This run uses the IHP SG13G2 PDK with a modified .lib file. The gates' delay, capacitance and power values were changed, so the results differ from those of the original IHP SG13G2. The other PDK files (.lef, .gds, wire RC) are unchanged.

File: config.mk
export PLATFORM = ihp-sg13g2
export DESIGN_NAME = cpu_ctrl_fsm
export DESIGN_NICKNAME = d
export VERILOG_FILES = /design/src/rtl/cpu_ctrl_fsm.sv
export SDC_FILE = /design/constraint.sdc
export NUM_CORES = 1
export LEC_CHECK = 0
export BUFFER_PORTS_ARGS = -buffer_cell sg13g2_buf_2
export CAP_MARGIN = 20
export CORE_AREA = 20 20 83 86
export DETAILED_ROUTE_END_ITERATION = 7
export DIE_AREA = 0 0 103 106
export GPL_ROUTABILITY_DRIVEN = 0
export LIB_FILES = /design/modified/sg13g2_stdcell_typ_1p20V_25C.lib
export SYNTH_ARGS = -nofsm -noshare
export SYNTH_HDL_FRONTEND = slang
export SYNTH_SLANG_ARGS = --single-unit
File: constraint.sdc
create_clock -name clk -period 0.8 [get_ports clk]
set_input_delay 0.12 -clock clk [delete_from_list [all_inputs] [get_ports clk]]
set_output_delay 0.12 -clock clk [all_outputs]
set_load 0.005 [all_outputs]
File: src/rtl/cpu_ctrl_fsm.sv
// cpu_ctrl_fsm - sequencing controller for the 5-bit-address accumulator CPU.
//
// Steps each instruction through eight phases (instruction address/fetch/load,
// idle, operand address/fetch, ALU op, store), handles HLT/SKZ/JMP control flow
// and optionally stalls the two fetch phases on slow memory.
//
// Parameters:
//   STALL_EN  1 = hold INST_FETCH / OP_FETCH while mem_rdy is low,
//             0 = mem_rdy ignored (single-cycle memory)
//
// Optional build macro:
//   CPU_CTRL_STEP_EN  adds input 'step'; after STORE the FSM parks in PAUSE
//                     until step=1, giving one instruction per step pulse.
//
// Ports:
//   clk      in   system clock, all state changes on the rising edge
//   rst      in   synchronous active-low reset
//   opcode   in   [2:0] instruction opcode (IR[7:5])
//   zero     in   accumulator-zero flag
//   mem_rdy  in   memory data valid, used only in the fetch phases
//   run      in   pulse that resumes execution from HALTED
//   step     in   (CPU_CTRL_STEP_EN only) releases PAUSE
//   sel      out  address mux select, 1 = PC, 0 = IR operand
//   rd       out  memory read enable
//   ld_ir    out  load instruction register
//   inc_pc   out  PC increment enable
//   ld_pc    out  PC parallel load
//   ld_ac    out  load accumulator
//   wr       out  memory write strobe
//   data_e   out  accumulator drives data bus
//   halt     out  high while halted
//   phase    out  [2:0] current phase for debug/trace

module cpu_ctrl_fsm #(
    parameter int unsigned STALL_EN = 1
) (
    input  logic       clk,
    input  logic       rst,
    input  logic [2:0] opcode,
    input  logic       zero,
    input  logic       mem_rdy,
    input  logic       run,
`ifdef CPU_CTRL_STEP_EN
    input  logic       step,
`endif
    output logic       sel,
    output logic       rd,
    output logic       ld_ir,
    output logic       inc_pc,
    output logic       ld_pc,
    output logic       ld_ac,
    output logic       wr,
    output logic       data_e,
    output logic       halt,
    output logic [2:0] phase
);

    localparam logic [2:0] OpHlt = 3'd0;
    localparam logic [2:0] OpSkz = 3'd1;
    localparam logic [2:0] OpAdd = 3'd2;
    localparam logic [2:0] OpAnd = 3'd3;
    localparam logic [2:0] OpXor = 3'd4;
    localparam logic [2:0] OpLda = 3'd5;
    localparam logic [2:0] OpSto = 3'd6;
    localparam logic [2:0] OpJmp = 3'd7;

    // Phase states use their phase number as encoding so phase = state[2:0].
    typedef enum logic [3:0] {
        StInstAddr  = 4'd0,
        StInstFetch = 4'd1,
        StInstLoad  = 4'd2,
        StIdle      = 4'd3,
        StOpAddr    = 4'd4,
        StOpFetch   = 4'd5,
        StAluOp     = 4'd6,
        StStore     = 4'd7,
        StHalted    = 4'd8,
        StPause     = 4'd9
    } state_e;

    state_e state_q;
    logic   mem_wait;
    logic   alu_op;

    assign mem_wait = (STALL_EN != 0) && !mem_rdy;
    assign alu_op   = (opcode == OpAdd) || (opcode == OpAnd) ||
                      (opcode == OpXor) || (opcode == OpLda);

    always_ff @(posedge clk) begin
        if (!rst) begin
            state_q <= StInstAddr;
        end else begin
            case (state_q)
                StInstAddr:  state_q <= StInstFetch;
                StInstFetch: if (!mem_wait) state_q <= StInstLoad;
                StInstLoad:  state_q <= StIdle;
                StIdle:      state_q <= StOpAddr;
                StOpAddr:    state_q <= (opcode == OpHlt) ? StHalted : StOpFetch;
                StOpFetch:   if (!mem_wait) state_q <= StAluOp;
                StAluOp:     state_q <= StStore;
`ifdef CPU_CTRL_STEP_EN
                StStore:     state_q <= StPause;
                StPause:     if (step) state_q <= StInstAddr;
`else
                StStore:     state_q <= StInstAddr;
`endif
                StHalted:    if (run) state_q <= StInstAddr;
                default:     state_q <= StInstAddr;
            endcase
        end
    end

    // Outputs decode (state, opcode, zero) combinationally.
    always_comb begin
        sel    = 1'b0;
        rd     = 1'b0;
        ld_ir  = 1'b0;
        inc_pc = 1'b0;
        ld_pc  = 1'b0;
        ld_ac  = 1'b0;
        wr     = 1'b0;
        data_e = 1'b0;
        halt   = 1'b0;
        phase  = state_q[2:0];
        case (state_q)
            StInstAddr: begin
                sel = 1'b1;
            end
            StInstFetch: begin
                sel = 1'b1;
                rd  = 1'b1;
            end
            StInstLoad, StIdle: begin
                sel   = 1'b1;
                rd    = 1'b1;
                ld_ir = 1'b1;
            end
            StOpAddr: begin
                inc_pc = 1'b1;
                halt   = (opcode == OpHlt);
            end
            StOpFetch: begin
                rd = alu_op;
            end
            StAluOp: begin
                rd     = alu_op;
                inc_pc = (opcode == OpSkz) && zero;
                ld_pc  = (opcode == OpJmp);
                data_e = (opcode == OpSto);
            end
            StStore: begin
                rd     = alu_op;
                ld_ac  = alu_op;
                ld_pc  = (opcode == OpJmp);
                wr     = (opcode == OpSto);
                data_e = (opcode == OpSto);
            end
            StHalted: begin
                halt  = 1'b1;
                phase = 3'd4;
            end
            default: begin
                // PAUSE (and any unreachable code): all strobes off
                phase = 3'd0;
            end
        endcase
    end

endmodule
File: ihp-sg13g2_excerpts/config.mk
# Some lines of ihp-sg13g2/config.mk
# The design's config.mk overrides what is set with ?=.
export DONT_USE_CELLS += \
sg13g2_lgcp_1 \
sg13g2_sighold \
sg13g2_slgcp_1 \
sg13g2_dfrbp_2
export IO_PLACER_V ?= Metal2
export IO_PLACER_H ?= Metal3
export MIN_ROUTING_LAYER    ?= Metal2
export MAX_ROUTING_LAYER    ?= Metal5
File: ihp-sg13g2_excerpts/tech.lef
# Some lines of ihp-sg13g2/lef/sg13g2_tech.lef
LAYER Metal2
  TYPE ROUTING ;
  DIRECTION VERTICAL ;
  PITCH 0.48 ;
  WIDTH 0.20 ;
END Metal2
LAYER Metal3
  TYPE ROUTING ;
  DIRECTION HORIZONTAL ;
  PITCH 0.42 ;
  WIDTH 0.20 ;
END Metal3
LAYER Metal4
  TYPE ROUTING ;
  DIRECTION VERTICAL ;
  PITCH 0.48 ;
  WIDTH 0.20 ;
END Metal4
LAYER Metal5
  TYPE ROUTING ;
  DIRECTION HORIZONTAL ;
  PITCH 0.42 ;
  WIDTH 0.20 ;
END Metal5
# Some lines of ihp-sg13g2/lef/sg13g2_stdcell.lef
SITE CoreSite
  CLASS CORE ;
  SIZE 0.48 BY 3.78 ;
END CoreSite
File: ihp-sg13g2_excerpts/setRC.tcl
# Some lines of ihp-sg13g2/setRC.tcl
# Resistance in kohm and capacitance in pF, per um of wire. Final timing uses extracted values instead.
set_layer_rc -layer Metal2 -resistance 2.53519E-03 -capacitance 1.69121E-04
set_layer_rc -layer Metal3 -resistance 1.54329E-03 -capacitance 1.82832E-04
set_layer_rc -layer Metal4 -resistance 6.31424E-04 -capacitance 1.66454E-04
set_layer_rc -layer Metal5 -resistance 6.84051E-04 -capacitance 8.57431E-05
set_wire_rc -signal -resistance 2.07259E-03 -capacitance 1.73072E-04
set_wire_rc -clock -resistance 2.48603E-03 -capacitance 1.44812E-04
File: ihp-sg13g2_excerpts/modified/cells.lib
/* modified .lib: these are not the original PDK's values */
/* An excerpt, not the whole library; the values are the modified ones that the flow read. Cells:
   for some kinds of gate, the type with the most instances after synthesis (run 1). Some cells of
   the worst setup path after layout (run 1) are included. Delay tables are given for some arcs of
   that path, cut to the rows and columns near its slews and loads. The other tables are samples,
   cut to their first index points. Other cells, attributes and tables are omitted. */
/* /design/modified/sg13g2_stdcell_typ_1p20V_25C.lib (modified) */
library (sg13g2_stdcell_typ_1p20V_25C) {
  delay_model : table_lookup;
  capacitive_load_unit (1,pf);
  leakage_power_unit : "1pW";
  time_unit : "1ns";
  voltage_unit : "1V";
  nom_voltage : 1.2;
  power_lut_template (POWER_7x7ds1) {
    variable_1 : input_transition_time;
    variable_2 : total_output_net_capacitance;
  }
  lu_table_template (TIMING_DELAY_7x7ds1) {
    variable_1 : input_net_transition;
    variable_2 : total_output_net_capacitance;
  }
  power_lut_template (passive_POWER_7x1ds1) {
    variable_1 : input_transition_time;
  }
  cell (sg13g2_a21oi_1) {
    area : 9.072;
    cell_leakage_power : 75.5548;
    pin (Y) {
      direction : "output";
      function : "!((A1*A2)+B1)";
      timing () {
        related_pin : "A1";
        timing_sense : negative_unate;
        timing_type : combinational;
        cell_rise (TIMING_DELAY_7x7ds1) {
          index_1 ("0.0186, 0.0966, 0.174");
          index_2 ("0.001, 0.0234, 0.039");
          values ( \
            "0.0384664, 0.146536, 0.220364", \
            "0.0595712, 0.173153, 0.247328", \
            "0.071124, 0.195531, 0.270649" \
          );
        }
      }
    }
    pin (A1) {
      direction : "input";
      capacitance : 0.00241114;
    }
    pin (A2) {
      direction : "input";
      capacitance : 0.00243959;
    }
    pin (B1) {
      direction : "input";
      capacitance : 0.00230263;
    }
  }
  cell (sg13g2_and2_1) {
    area : 9.072;
    cell_leakage_power : 119.721;
    pin (X) {
      direction : "output";
      function : "(A*B)";
      timing () {
        related_pin : "A";
        timing_sense : positive_unate;
        timing_type : combinational;
        cell_rise (TIMING_DELAY_7x7ds1) {
          index_1 ("0.0186, 0.0966, 0.174");
          index_2 ("0.001, 0.0234, 0.039");
          values ( \
            "0.0583418, 0.118872, 0.157331", \
            "0.0866687, 0.148056, 0.186447", \
            "0.105258, 0.167372, 0.205962" \
          );
        }
      }
    }
    pin (A) {
      direction : "input";
      capacitance : 0.00236458;
    }
    pin (B) {
      direction : "input";
      capacitance : 0.00235859;
    }
  }
  cell (sg13g2_buf_1) {
    area : 7.2576;
    pin (X) {
      direction : "output";
      function : "A";
      timing () {
        related_pin : "A";
        timing_sense : positive_unate;
        timing_type : combinational;
        cell_rise (TIMING_DELAY_7x7ds1) {
          index_1 ("0.0186, 0.0966");
          index_2 ("0.0234, 0.039, 0.0648");
          values ( \
            "0.111856, 0.154124, 0.223894", \
            "0.144751, 0.187089, 0.256749" \
          );
        }
      }
    }
    pin (A) {
      direction : "input";
      capacitance : 0.00203705;
    }
  }
  cell (sg13g2_buf_8) {
    area : 23.5872;
    cell_leakage_power : 602.64;
    pin (X) {
      direction : "output";
      function : "A";
    }
    pin (A) {
      direction : "input";
      capacitance : 0.0077092;
    }
  }
  cell (sg13g2_dfrbpq_1) {
    area : 48.9888;
    cell_leakage_power : 444.149;
    pin (Q) {
      direction : "output";
      function : "IQ";
      timing () {
        related_pin : "CLK";
        timing_sense : non_unate;
        timing_type : rising_edge;
        cell_rise (TIMING_DELAY_7x7ds1) {
          index_1 ("0.0186, 0.0966");
          index_2 ("0.001, 0.0234");
          values ( \
            "0.134428, 0.190538", \
            "0.166739, 0.223344" \
          );
        }
      }
    }
    pin (CLK) {
      direction : "input";
      capacitance : 0.00290816;
      internal_power () {
        rise_power (passive_POWER_7x1ds1) {
          index_1 ("0.0186, 0.0966, 0.174");
          values ( \
            "0.0165702, 0.0159907, 0.0160303" \
          );
        }
      }
    }
    pin (D) {
      direction : "input";
      capacitance : 0.0014906;
    }
    pin (RESET_B) {
      direction : "input";
      capacitance : 0.00534099;
    }
    ff (IQ,IQN) {
      clear : "RESET_B'";
      clocked_on : "CLK";
      next_state : "D";
    }
  }
  cell (sg13g2_inv_1) {
    area : 5.4432;
    cell_leakage_power : 71.8236;
    pin (Y) {
      direction : "output";
      function : "!(A)";
      timing () {
        related_pin : "A";
        timing_sense : negative_unate;
        timing_type : combinational;
        cell_rise (TIMING_DELAY_7x7ds1) {
          index_1 ("0.0186, 0.0966");
          index_2 ("0.001, 0.0234, 0.039");
          values ( \
            "0.01748, 0.0721624, 0.108916", \
            "0.0338584, 0.108272, 0.146491" \
          );
        }
      }
    }
    pin (A) {
      direction : "input";
      capacitance : 0.0031542;
    }
  }
  cell (sg13g2_nand2_1) {
    area : 7.2576;
    cell_leakage_power : 41.4353;
    pin (Y) {
      direction : "output";
      function : "!(A*B)";
      timing () {
        related_pin : "A";
        timing_sense : negative_unate;
        timing_type : combinational;
        cell_fall (TIMING_DELAY_7x7ds1) {
          index_1 ("0.0186, 0.0966, 0.174");
          index_2 ("0.001, 0.0234");
          values ( \
            "0.0265314, 0.109245", \
            "0.0465795, 0.145727", \
            "0.05788, 0.177054" \
          );
        }
      }
      internal_power () {
        related_pin : "B";
        rise_power (POWER_7x7ds1) {
          index_1 ("0.0186, 0.0966");
          index_2 ("0.001, 0.0234");
          values ( \
            "0.00285804, 0.00307421", \
            "0.00263453, 0.00287476" \
          );
        }
      }
    }
    pin (A) {
      direction : "input";
      capacitance : 0.00320338;
    }
    pin (B) {
      direction : "input";
      capacitance : 0.00330571;
    }
  }
  cell (sg13g2_nor2_1) {
    area : 7.2576;
    cell_leakage_power : 43.9495;
    pin (Y) {
      direction : "output";
      function : "!(A+B)";
      internal_power () {
        related_pin : "B";
        rise_power (POWER_7x7ds1) {
          index_1 ("0.0186, 0.0966");
          index_2 ("0.001, 0.0234, 0.039");
          values ( \
            "0.00259791, 0.00308382, 0.00308673", \
            "0.00250089, 0.00278923, 0.00283054" \
          );
        }
      }
    }
    pin (A) {
      direction : "input";
      capacitance : 0.00291905;
    }
    pin (B) {
      direction : "input";
      capacitance : 0.0028023;
    }
  }
  cell (sg13g2_nor3_1) {
    area : 9.072;
    pin (Y) {
      direction : "output";
      function : "!(A+B+C)";
      timing () {
        related_pin : "A";
        timing_sense : negative_unate;
        timing_type : combinational;
        cell_rise (TIMING_DELAY_7x7ds1) {
          index_1 ("0.0186, 0.0966, 0.174");
          index_2 ("0.001, 0.0234");
          values ( \
            "0.0706253, 0.253554", \
            "0.0941528, 0.278745", \
            "0.108441, 0.298708" \
          );
        }
      }
    }
    pin (A) {
      direction : "input";
      capacitance : 0.00289054;
    }
    pin (B) {
      direction : "input";
      capacitance : 0.00290137;
    }
    pin (C) {
      direction : "input";
      capacitance : 0.00278281;
    }
  }
  cell (sg13g2_o21ai_1) {
    area : 9.072;
    cell_leakage_power : 136.771;
    pin (Y) {
      direction : "output";
      function : "!((A1+A2)*B1)";
      timing () {
        related_pin : "A1";
        timing_sense : negative_unate;
        timing_type : combinational;
        cell_rise (TIMING_DELAY_7x7ds1) {
          index_1 ("0.0186, 0.0966, 0.174");
          index_2 ("0.001, 0.0234, 0.039");
          values ( \
            "0.0554784, 0.18561, 0.274717", \
            "0.0791391, 0.212507, 0.301848", \
            "0.0945237, 0.235525, 0.325193" \
          );
        }
      }
    }
    pin (A1) {
      direction : "input";
      capacitance : 0.00333783;
    }
    pin (A2) {
      direction : "input";
      capacitance : 0.00330719;
    }
    pin (B1) {
      direction : "input";
      capacitance : 0.00317753;
    }
  }
  cell (sg13g2_or2_1) {
    area : 9.072;
    cell_leakage_power : 125.236;
    pin (X) {
      direction : "output";
      function : "(A+B)";
      timing () {
        related_pin : "A";
        timing_sense : positive_unate;
        timing_type : combinational;
        cell_rise (TIMING_DELAY_7x7ds1) {
          index_1 ("0.0186, 0.0966, 0.174");
          index_2 ("0.001, 0.0234");
          values ( \
            "0.0529847, 0.115001", \
            "0.0879186, 0.150426", \
            "0.110447, 0.173772" \
          );
        }
      }
    }
    pin (A) {
      direction : "input";
      capacitance : 0.00246875;
    }
    pin (B) {
      direction : "input";
      capacitance : 0.00229712;
    }
  }
  cell (sg13g2_tiehi) {
    area : 7.2576;
    cell_leakage_power : 54.5821;
    pin (L_HI) {
      direction : "output";
      function : "1";
    }
  }
  cell (sg13g2_xor2_1) {
    area : 14.5152;
    cell_leakage_power : 118.283;
    pin (X) {
      direction : "output";
      function : "(A^B)";
      timing () {
        related_pin : "A";
        timing_sense : non_unate;
        timing_type : combinational;
        cell_rise (TIMING_DELAY_7x7ds1) {
          index_1 ("0.0186, 0.0966");
          index_2 ("0.001, 0.0234");
          values ( \
            "0.0334739, 0.10868", \
            "0.0497836, 0.127547" \
          );
        }
      }
    }
    pin (A) {
      direction : "input";
      capacitance : 0.00459622;
    }
    pin (B) {
      direction : "input";
      capacitance : 0.00410849;
    }
  }
}
(results with the modified .lib)
======== The excerpt's cells in the synthesized netlist (run 1) ========
instances and area
  cell type         count  area (um2)
  nor2_1            8      58.1
  nand2_1           5      36.3
  dfrbpq_1          4      196.0
  a21oi_1           4      36.3
  inv_1             4      21.8
  and2_1            3      27.2
  xor2_1            2      29.0
  nor3_1            2      18.1
  o21ai_1           2      18.1
  buf_8             1      23.6
  or2_1             1      9.1
  tiehi             1      7.3
  other types (11)  15     166.9
  all cells         52     647.7

======== Cell delays on the worst setup path of the routed design (run 1) ========
Extracted parasitics: loads include the wires, and delays are computed at the effective capacitance, not at the whole load.
launch
  path kind ............................... flip-flop to output port
  clock arrival at the launching flip-flop .. 0.1254 ns
arc by arc
  cell type  pins    edge in and out  input wire delay (ns)  input slew (ns)  fanout  output load (pF)  cell delay (ns)
  dfrbpq_1   CLK->Q  rise->rise       0.0000                 0.0269           2       0.0062            0.1509
  buf_1      A->X    rise->rise       0.0000                 0.0307           6       0.0336            0.1445
  nand2_1    A->Y    rise->fall       0.0006                 0.1384           2       0.0073            0.0836
  nor3_1     A->Y    fall->rise       0.0000                 0.0623           1       0.0036            0.1053
  buf_2      A->X    rise->rise       0.0000                 0.0820           1       0.0082            0.0948
at the end point
  data arrival time ....................... 0.7051 ns
  data required time ...................... 0.6800 ns
  slack ................................... -0.0251 ns

(results with the modified .lib)
==> results_dict.tcl, run 1 <==
set metrics [dict create \
    setup_violations 4 \
    setup_tns_ps -63.45 \
    finalCoreUtilization 0.2404 \
    wl_um 1712 \
    dieArea_um2 10920 \
    die_y_um 106 \
    syn_area_per_cell_um2 12.46 \
    area_growth_pct 40.06 \
    grt_first_pass_wirelength_um 2757 \
    ys_types 23 \
    critPathCaptureType "output pin" \
    yosysWarnings 1 \
    cts.sinks 4 \
    p_leak_nw 166.4 \
    port_buffers 19 \
    status "complete, but fails checks" \
    tightest_slew_ps 138.4 \
    grt_pass1_vias 469 \
    drv_fanout 0 \
    placed_cells 78 \
    largest_reg_flops 4 \
    slew_headroom 0.9448 \
    cts_root_buf "buf_2" \
    cts.htree.levels 1 \
    cp.required_ps 680 \
    finalClockSkew_ps 0.1685 \
    holdBufCountCts 0 \
    dp_hpwl_um 1484 \
    initial_utilization 0.1716 \
    regMostFlops "state_q" \
    cts_tree "built" \
    n_tap_cell 0 \
    rows 16 \
    antenna_cells 0 \
    clockBufferDepth 2 \
    vias_per_cell 5.085 \
    overflow 0 \
    netlist_area_um2 647.7 \
    wire_per_inst_um 20.88 \
    layout.cells.non_filler 82 \
    maxSlewViolCount 0 \
    fmax_ghz 1.212 \
    drt.antenna.violating_nets 0 \
    nets 92 \
    hold_viol 0 \
    cts_made_buffers 3 \
    reg_top3 "state_q (4)" \
    drv_cap 0 \
    grt_max_degree 9 \
    period_minus_slack_ps 825.1 \
    ir_worst_vdd_v 0.004838 \
    n_fill_cell 285 \
    syn_inst 52 \
    core_um2 3774 \
    seq_area_frac_synth 0.3025 \
    rsz0062_at_grt "yes" \
    worst-setup-path-type "register to output pin" \
    power_density_nw_per_um2 1026 \
    drive_gt1_frac 0.3902 \
    vias 417 \
    ys_seq_elements 4 \
    worst_slack_ps -25.14 \
    grt_usage 0.02399 \
    antenna_found_initial 0 \
    drtIter0Drc 19 \
    route.detailed.drc 0 \
    crit_path_max_fanout 6 \
    num_io_pins 20 \
    post-route-period-util 1.031 \
    cp.arrival_ps 710 \
    die_w_um 103 \
    clkLatencyLatePin_ps 130 \
    cp-start-kind "register" \
    dr.pass1.iters 4 \
    violations "negative setup slack" \
    post-place-ws_ps 20.35 \
    hold_path_class "input pin to register" \
    cts.clk_slew.worst_paths_ps 30 \
]
-- Yosys cell counts --
library cell / count / area, µm²
a21oi_1: 4 / 36.29
a221oi_1: 1 / 14.52
a22oi_1: 1 / 10.85
and2_1: 3 / 27.22
and4_1: 1 / 14.52
buf_8: 1 / 23.59
dfrbpq_1: 4 / 196.0
inv_1: 4 / 21.77
nand2_1: 5 / 36.29
nand2b_1: 1 / 9.072
nand3_1: 2 / 18.14
nand4_1: 1 / 10.89
nor2_1: 8 / 58.06
nor2_2: 1 / 10.89
nor2b_1: 3 / 27.22
nor2b_2: 2 / 25.40
nor3_1: 2 / 18.14
nor4_1: 1 / 10.89
o21ai_1: 2 / 18.14
or2_1: 1 / 9.072
tiehi: 1 / 7.258
xnor2_1: 1 / 14.52
xor2_1: 2 / 29.03
-- power breakdown --
group          internal (mW)  switching (mW)
sequential             0.460          0.0249
combinational          0.173          0.0924
clock                  0.137          0.0437
total                  0.770           0.161
-- cell usage in the layout, fill, tap and decap left out --
cell type   n
dfrbpq_2    2
a22oi_1     1
nor2_1      6
a221oi_1    1
nand4_1     1
and2_1      3
xnor2_1     1
inv_1       4
nand2b_1    1
nor2_2      3
or2_1       1
nand3_1     2
xor2_1      2
buf_1       4
a21oi_1     4
nor3_1      2
nor2b_2     3
o21ai_1     2
dfrbpq_1    2
nand2_1     5
nor2b_1     2
nor4_1      1
tiehi       4
and4_1      1
buf_2      24
-- timing repair --
item / 4_1_cts / 5_1_grt
setup buffers: 1 / 0
pin swaps: 1 / 1
resized for setup: 5 / 1
setup endpoints to repair: 7 / 8
-- layer usage --
layer | global-route usage | routed length, µm
Metal5 | 0 | 0
Metal3 | 0.03785 | 775
Metal2 | 0.06161 | 930
Metal4 | 0 | 6
-- logic make-up after synthesis --
kind of cell / after synthesis / synth area share
xor+xnor: 3 / 0.06723
simple gates: 31 / 0.4258
other cells: 1 / 0.01121
compound gates: 8 / 0.1232
flops: 4 / 0.3025
buf+inv: 5 / 0.07003
-- stage by stage --
stage          hold WS (ps)  power (mW)  area (µm²)
5_1_grt               149.5      0.9668       907.2
6_report              141.3      0.9309       907.2
2_1_floorplan         189.4      0.6374       669.5
3_3_place_gp          272.0      0.7438       856.4
3_5_place_dp          270.2      0.7448       856.4
4_1_cts               135.9      0.9348       903.6
-- critical path: stages (launching register included) --
cell and delay, ps:
dfrbpq_1 150, buf_1 140, nand2_1 80, nor3_1 110, buf_2 90
-- final timing paths --
check                  start    endpoint  slack (ps)  cells after the start
setup / recovery  state_q[2]       ld_ac         -30                      4
hold / removal           rst  state_q[0]         140                      3
hold reg to reg   state_q[3]  state_q[0]         320                      3
setup reg to reg  state_q[2]  state_q[3]          40                      5
-- cell type report --
cell class | instances | area (µm²) | area share
repair buffers | 25 | 219.5 | 0.2420
clock buffers | 3 | 27.22 | 0.03000
multi-input cells | 42 | 410.1 | 0.4520
inverters | 4 | 21.77 | 0.02400
tie cells | 4 | 29.03 | 0.03200
flip-flops and latches | 4 | 199.6 | 0.2200
Note: power is estimated with default switching activity, not from simulation.
==> inputs of run 2 (changes only) <==
- BUFFER_PORTS_ARGS: -buffer_cell sg13g2_buf_2 -> default
- CELL_PAD_IN_SITES_DETAIL_PLACEMENT: default -> 1
- CELL_PAD_IN_SITES_GLOBAL_PLACEMENT: default -> 1
- DONT_BUFFER_PORTS: default -> 1
- PLACE_DENSITY_LB_ADDON: default -> 0.1
(results with the modified .lib)
==> results_dict.tcl, run 2 (synthesis results as in run 1) <==
set metrics [dict create \
    wl_um 1878 \
    antenna_found_initial 0 \
    final_common_cell "buf_1" \
    worst-setup-path-type "register to output pin" \
    clkLatencyLatePin_ps 130 \
    use_metal3 0.04542 \
    reg_top3 "state_q (4)" \
    hold_path.startpoint "rst" \
    grt_usage 0.02485 \
    drive_gt1_frac 0.2754 \
    cts_tree "built" \
    clockBufferDepth 2 \
    rows 16 \
    finalCoreUtilization 0.2159 \
    slew_headroom 0.9514 \
    period_minus_slack_ps 811.6 \
    grtUsagemetal4 0 \
    status "complete, but fails checks" \
    rsz0062_at_grt "yes" \
    wl_metal2_um 934 \
    nets 79 \
    ir_worst_vdd_v 0.01358 \
    overflow 0 \
    post-route-period-util 1.014 \
    route.detailed.drc 0 \
    cts_root_buf "buf_2" \
    p_leak_nw 165.4 \
    setup_violations 2 \
    tightest_slew_ps 122.0 \
    cp.required_ps 680 \
    drv_cap 0 \
    maxSlewViolCount 0 \
    r2r_start "state_q[1]" \
    vias_per_cell 5.594 \
    final_cell_mix "buf_1, nor2_1, buf_2" \
    setup_tns_ps -14.33 \
    cts.clk_slew.worst_paths_ps 30 \
    worstSetupStartpoint "state_q[2]" \
    violations "negative setup slack" \
    dp_hpwl_um 1640 \
    dieArea_um2 10920 \
    hold_path_class "input pin to register" \
    die_y_um 106 \
    regMostFlops "state_q" \
    worst_slack_ps -11.60 \
    vias 386 \
    power_density_nw_per_um2 1114 \
    initial_utilization 0.1716 \
    n_tap_cell 0 \
    antenna_cells 0 \
    largest_reg_flops 4 \
    core_um2 3774 \
    die_w_um 103 \
    n_fill_cell 312 \
    finalClockSkew_ps 1.303 \
    grt_max_degree 8 \
    cts.sinks 4 \
    grt.metal2_usage 0.05517 \
    critPathCaptureType "output pin" \
    drv_fanout 0 \
    wl_metal3_um 932 \
    hold_viol 0 \
    cts.htree.levels 1 \
    grt_first_pass_wirelength_um 2757 \
    fmax_ghz 1.232 \
    dr.pass1.iters 4 \
    cp.arrival_ps 690 \
    area_growth_pct 25.77 \
    drt.antenna.violating_nets 0 \
    cp-start-kind "register" \
    busiest_layer "Metal2" \
    crit_path_max_fanout 4 \
    cts_made_buffers 3 \
    num_io_pins 20 \
    drtIter0Drc 11 \
    port_buffers 0 \
    grt_pass1_vias 404 \
    wire_per_inst_um 27.22 \
    wl_metal4_um 11 \
]
## run 2: report_power, final
| group | switching, mW | internal (mW) |
|---|---|---|
| Sequential | 0.0220 | 0.461 |
| Clock | 0.0516 | 0.138 |
| Combinational | 0.0927 | 0.143 |
## run 2: through the flow
step / cell area (µm²) / hold slack [ps] / power, mW / worst slack, ps / instances
after floorplan: 669.5 / 189.4 / 0.6374 / 71.19 / 55
after global placement: 705.8 / 206.3 / 0.6817 / 35.78 / 62
after detailed placement: 705.8 / 194.1 / 0.6736 / 62.79 / 62
after CTS: 771.1 / 52.85 / 0.8783 / -33.70 / 68
after global routing: 814.7 / 46.92 / 0.9502 / -90.18 / 69
final: 814.7 / 55.92 / 0.9076 / -11.60 / 69
## run 2: cell type report
| cell class | count | area (µm²) | share of cell area |
|---|---|---|---|
| multi-input combinational | 42 | 426.4 | 0.5234 |
| sequential | 4 | 201.4 | 0.2472 |
| timing repair buffer | 12 | 108.9 | 0.1336 |
| tie | 4 | 29.03 | 0.03563 |
| inverter | 4 | 21.77 | 0.02673 |
| clock buffer | 3 | 27.22 | 0.03341 |
## run 2: worst paths after layout
check | endpoint | slack, ps | depth (start not counted)
worst max-delay path | wr | -10 | 4
worst min-delay path | state_q[0] | 60 | 2
worst max register to register | state_q[1] | 100 | 3
worst min register to register | state_q[2] | 240 | 1
## run 2: metal layers
layer	vias up	part of all wire
Metal5	-	0
Metal2	173	0.50
Metal4	0	0.0059
Metal1	209	-
Metal3	4	0.50
## run 2: timing repair
item	CTS	global route
endpoints found under the setup margin	8	8
pin swaps	2	2
setup buffers	3	1
gates resized for setup	5	8
endpoints found under the hold margin	0	0
hold buffers	0	0
## run 2: worst max-delay path, stage by stage, from the launching register on
cell and delay, ps:
dfrbpq_2 170, nor2b_2 100, nand4_1 130, nor2_2 80, and2_1 90
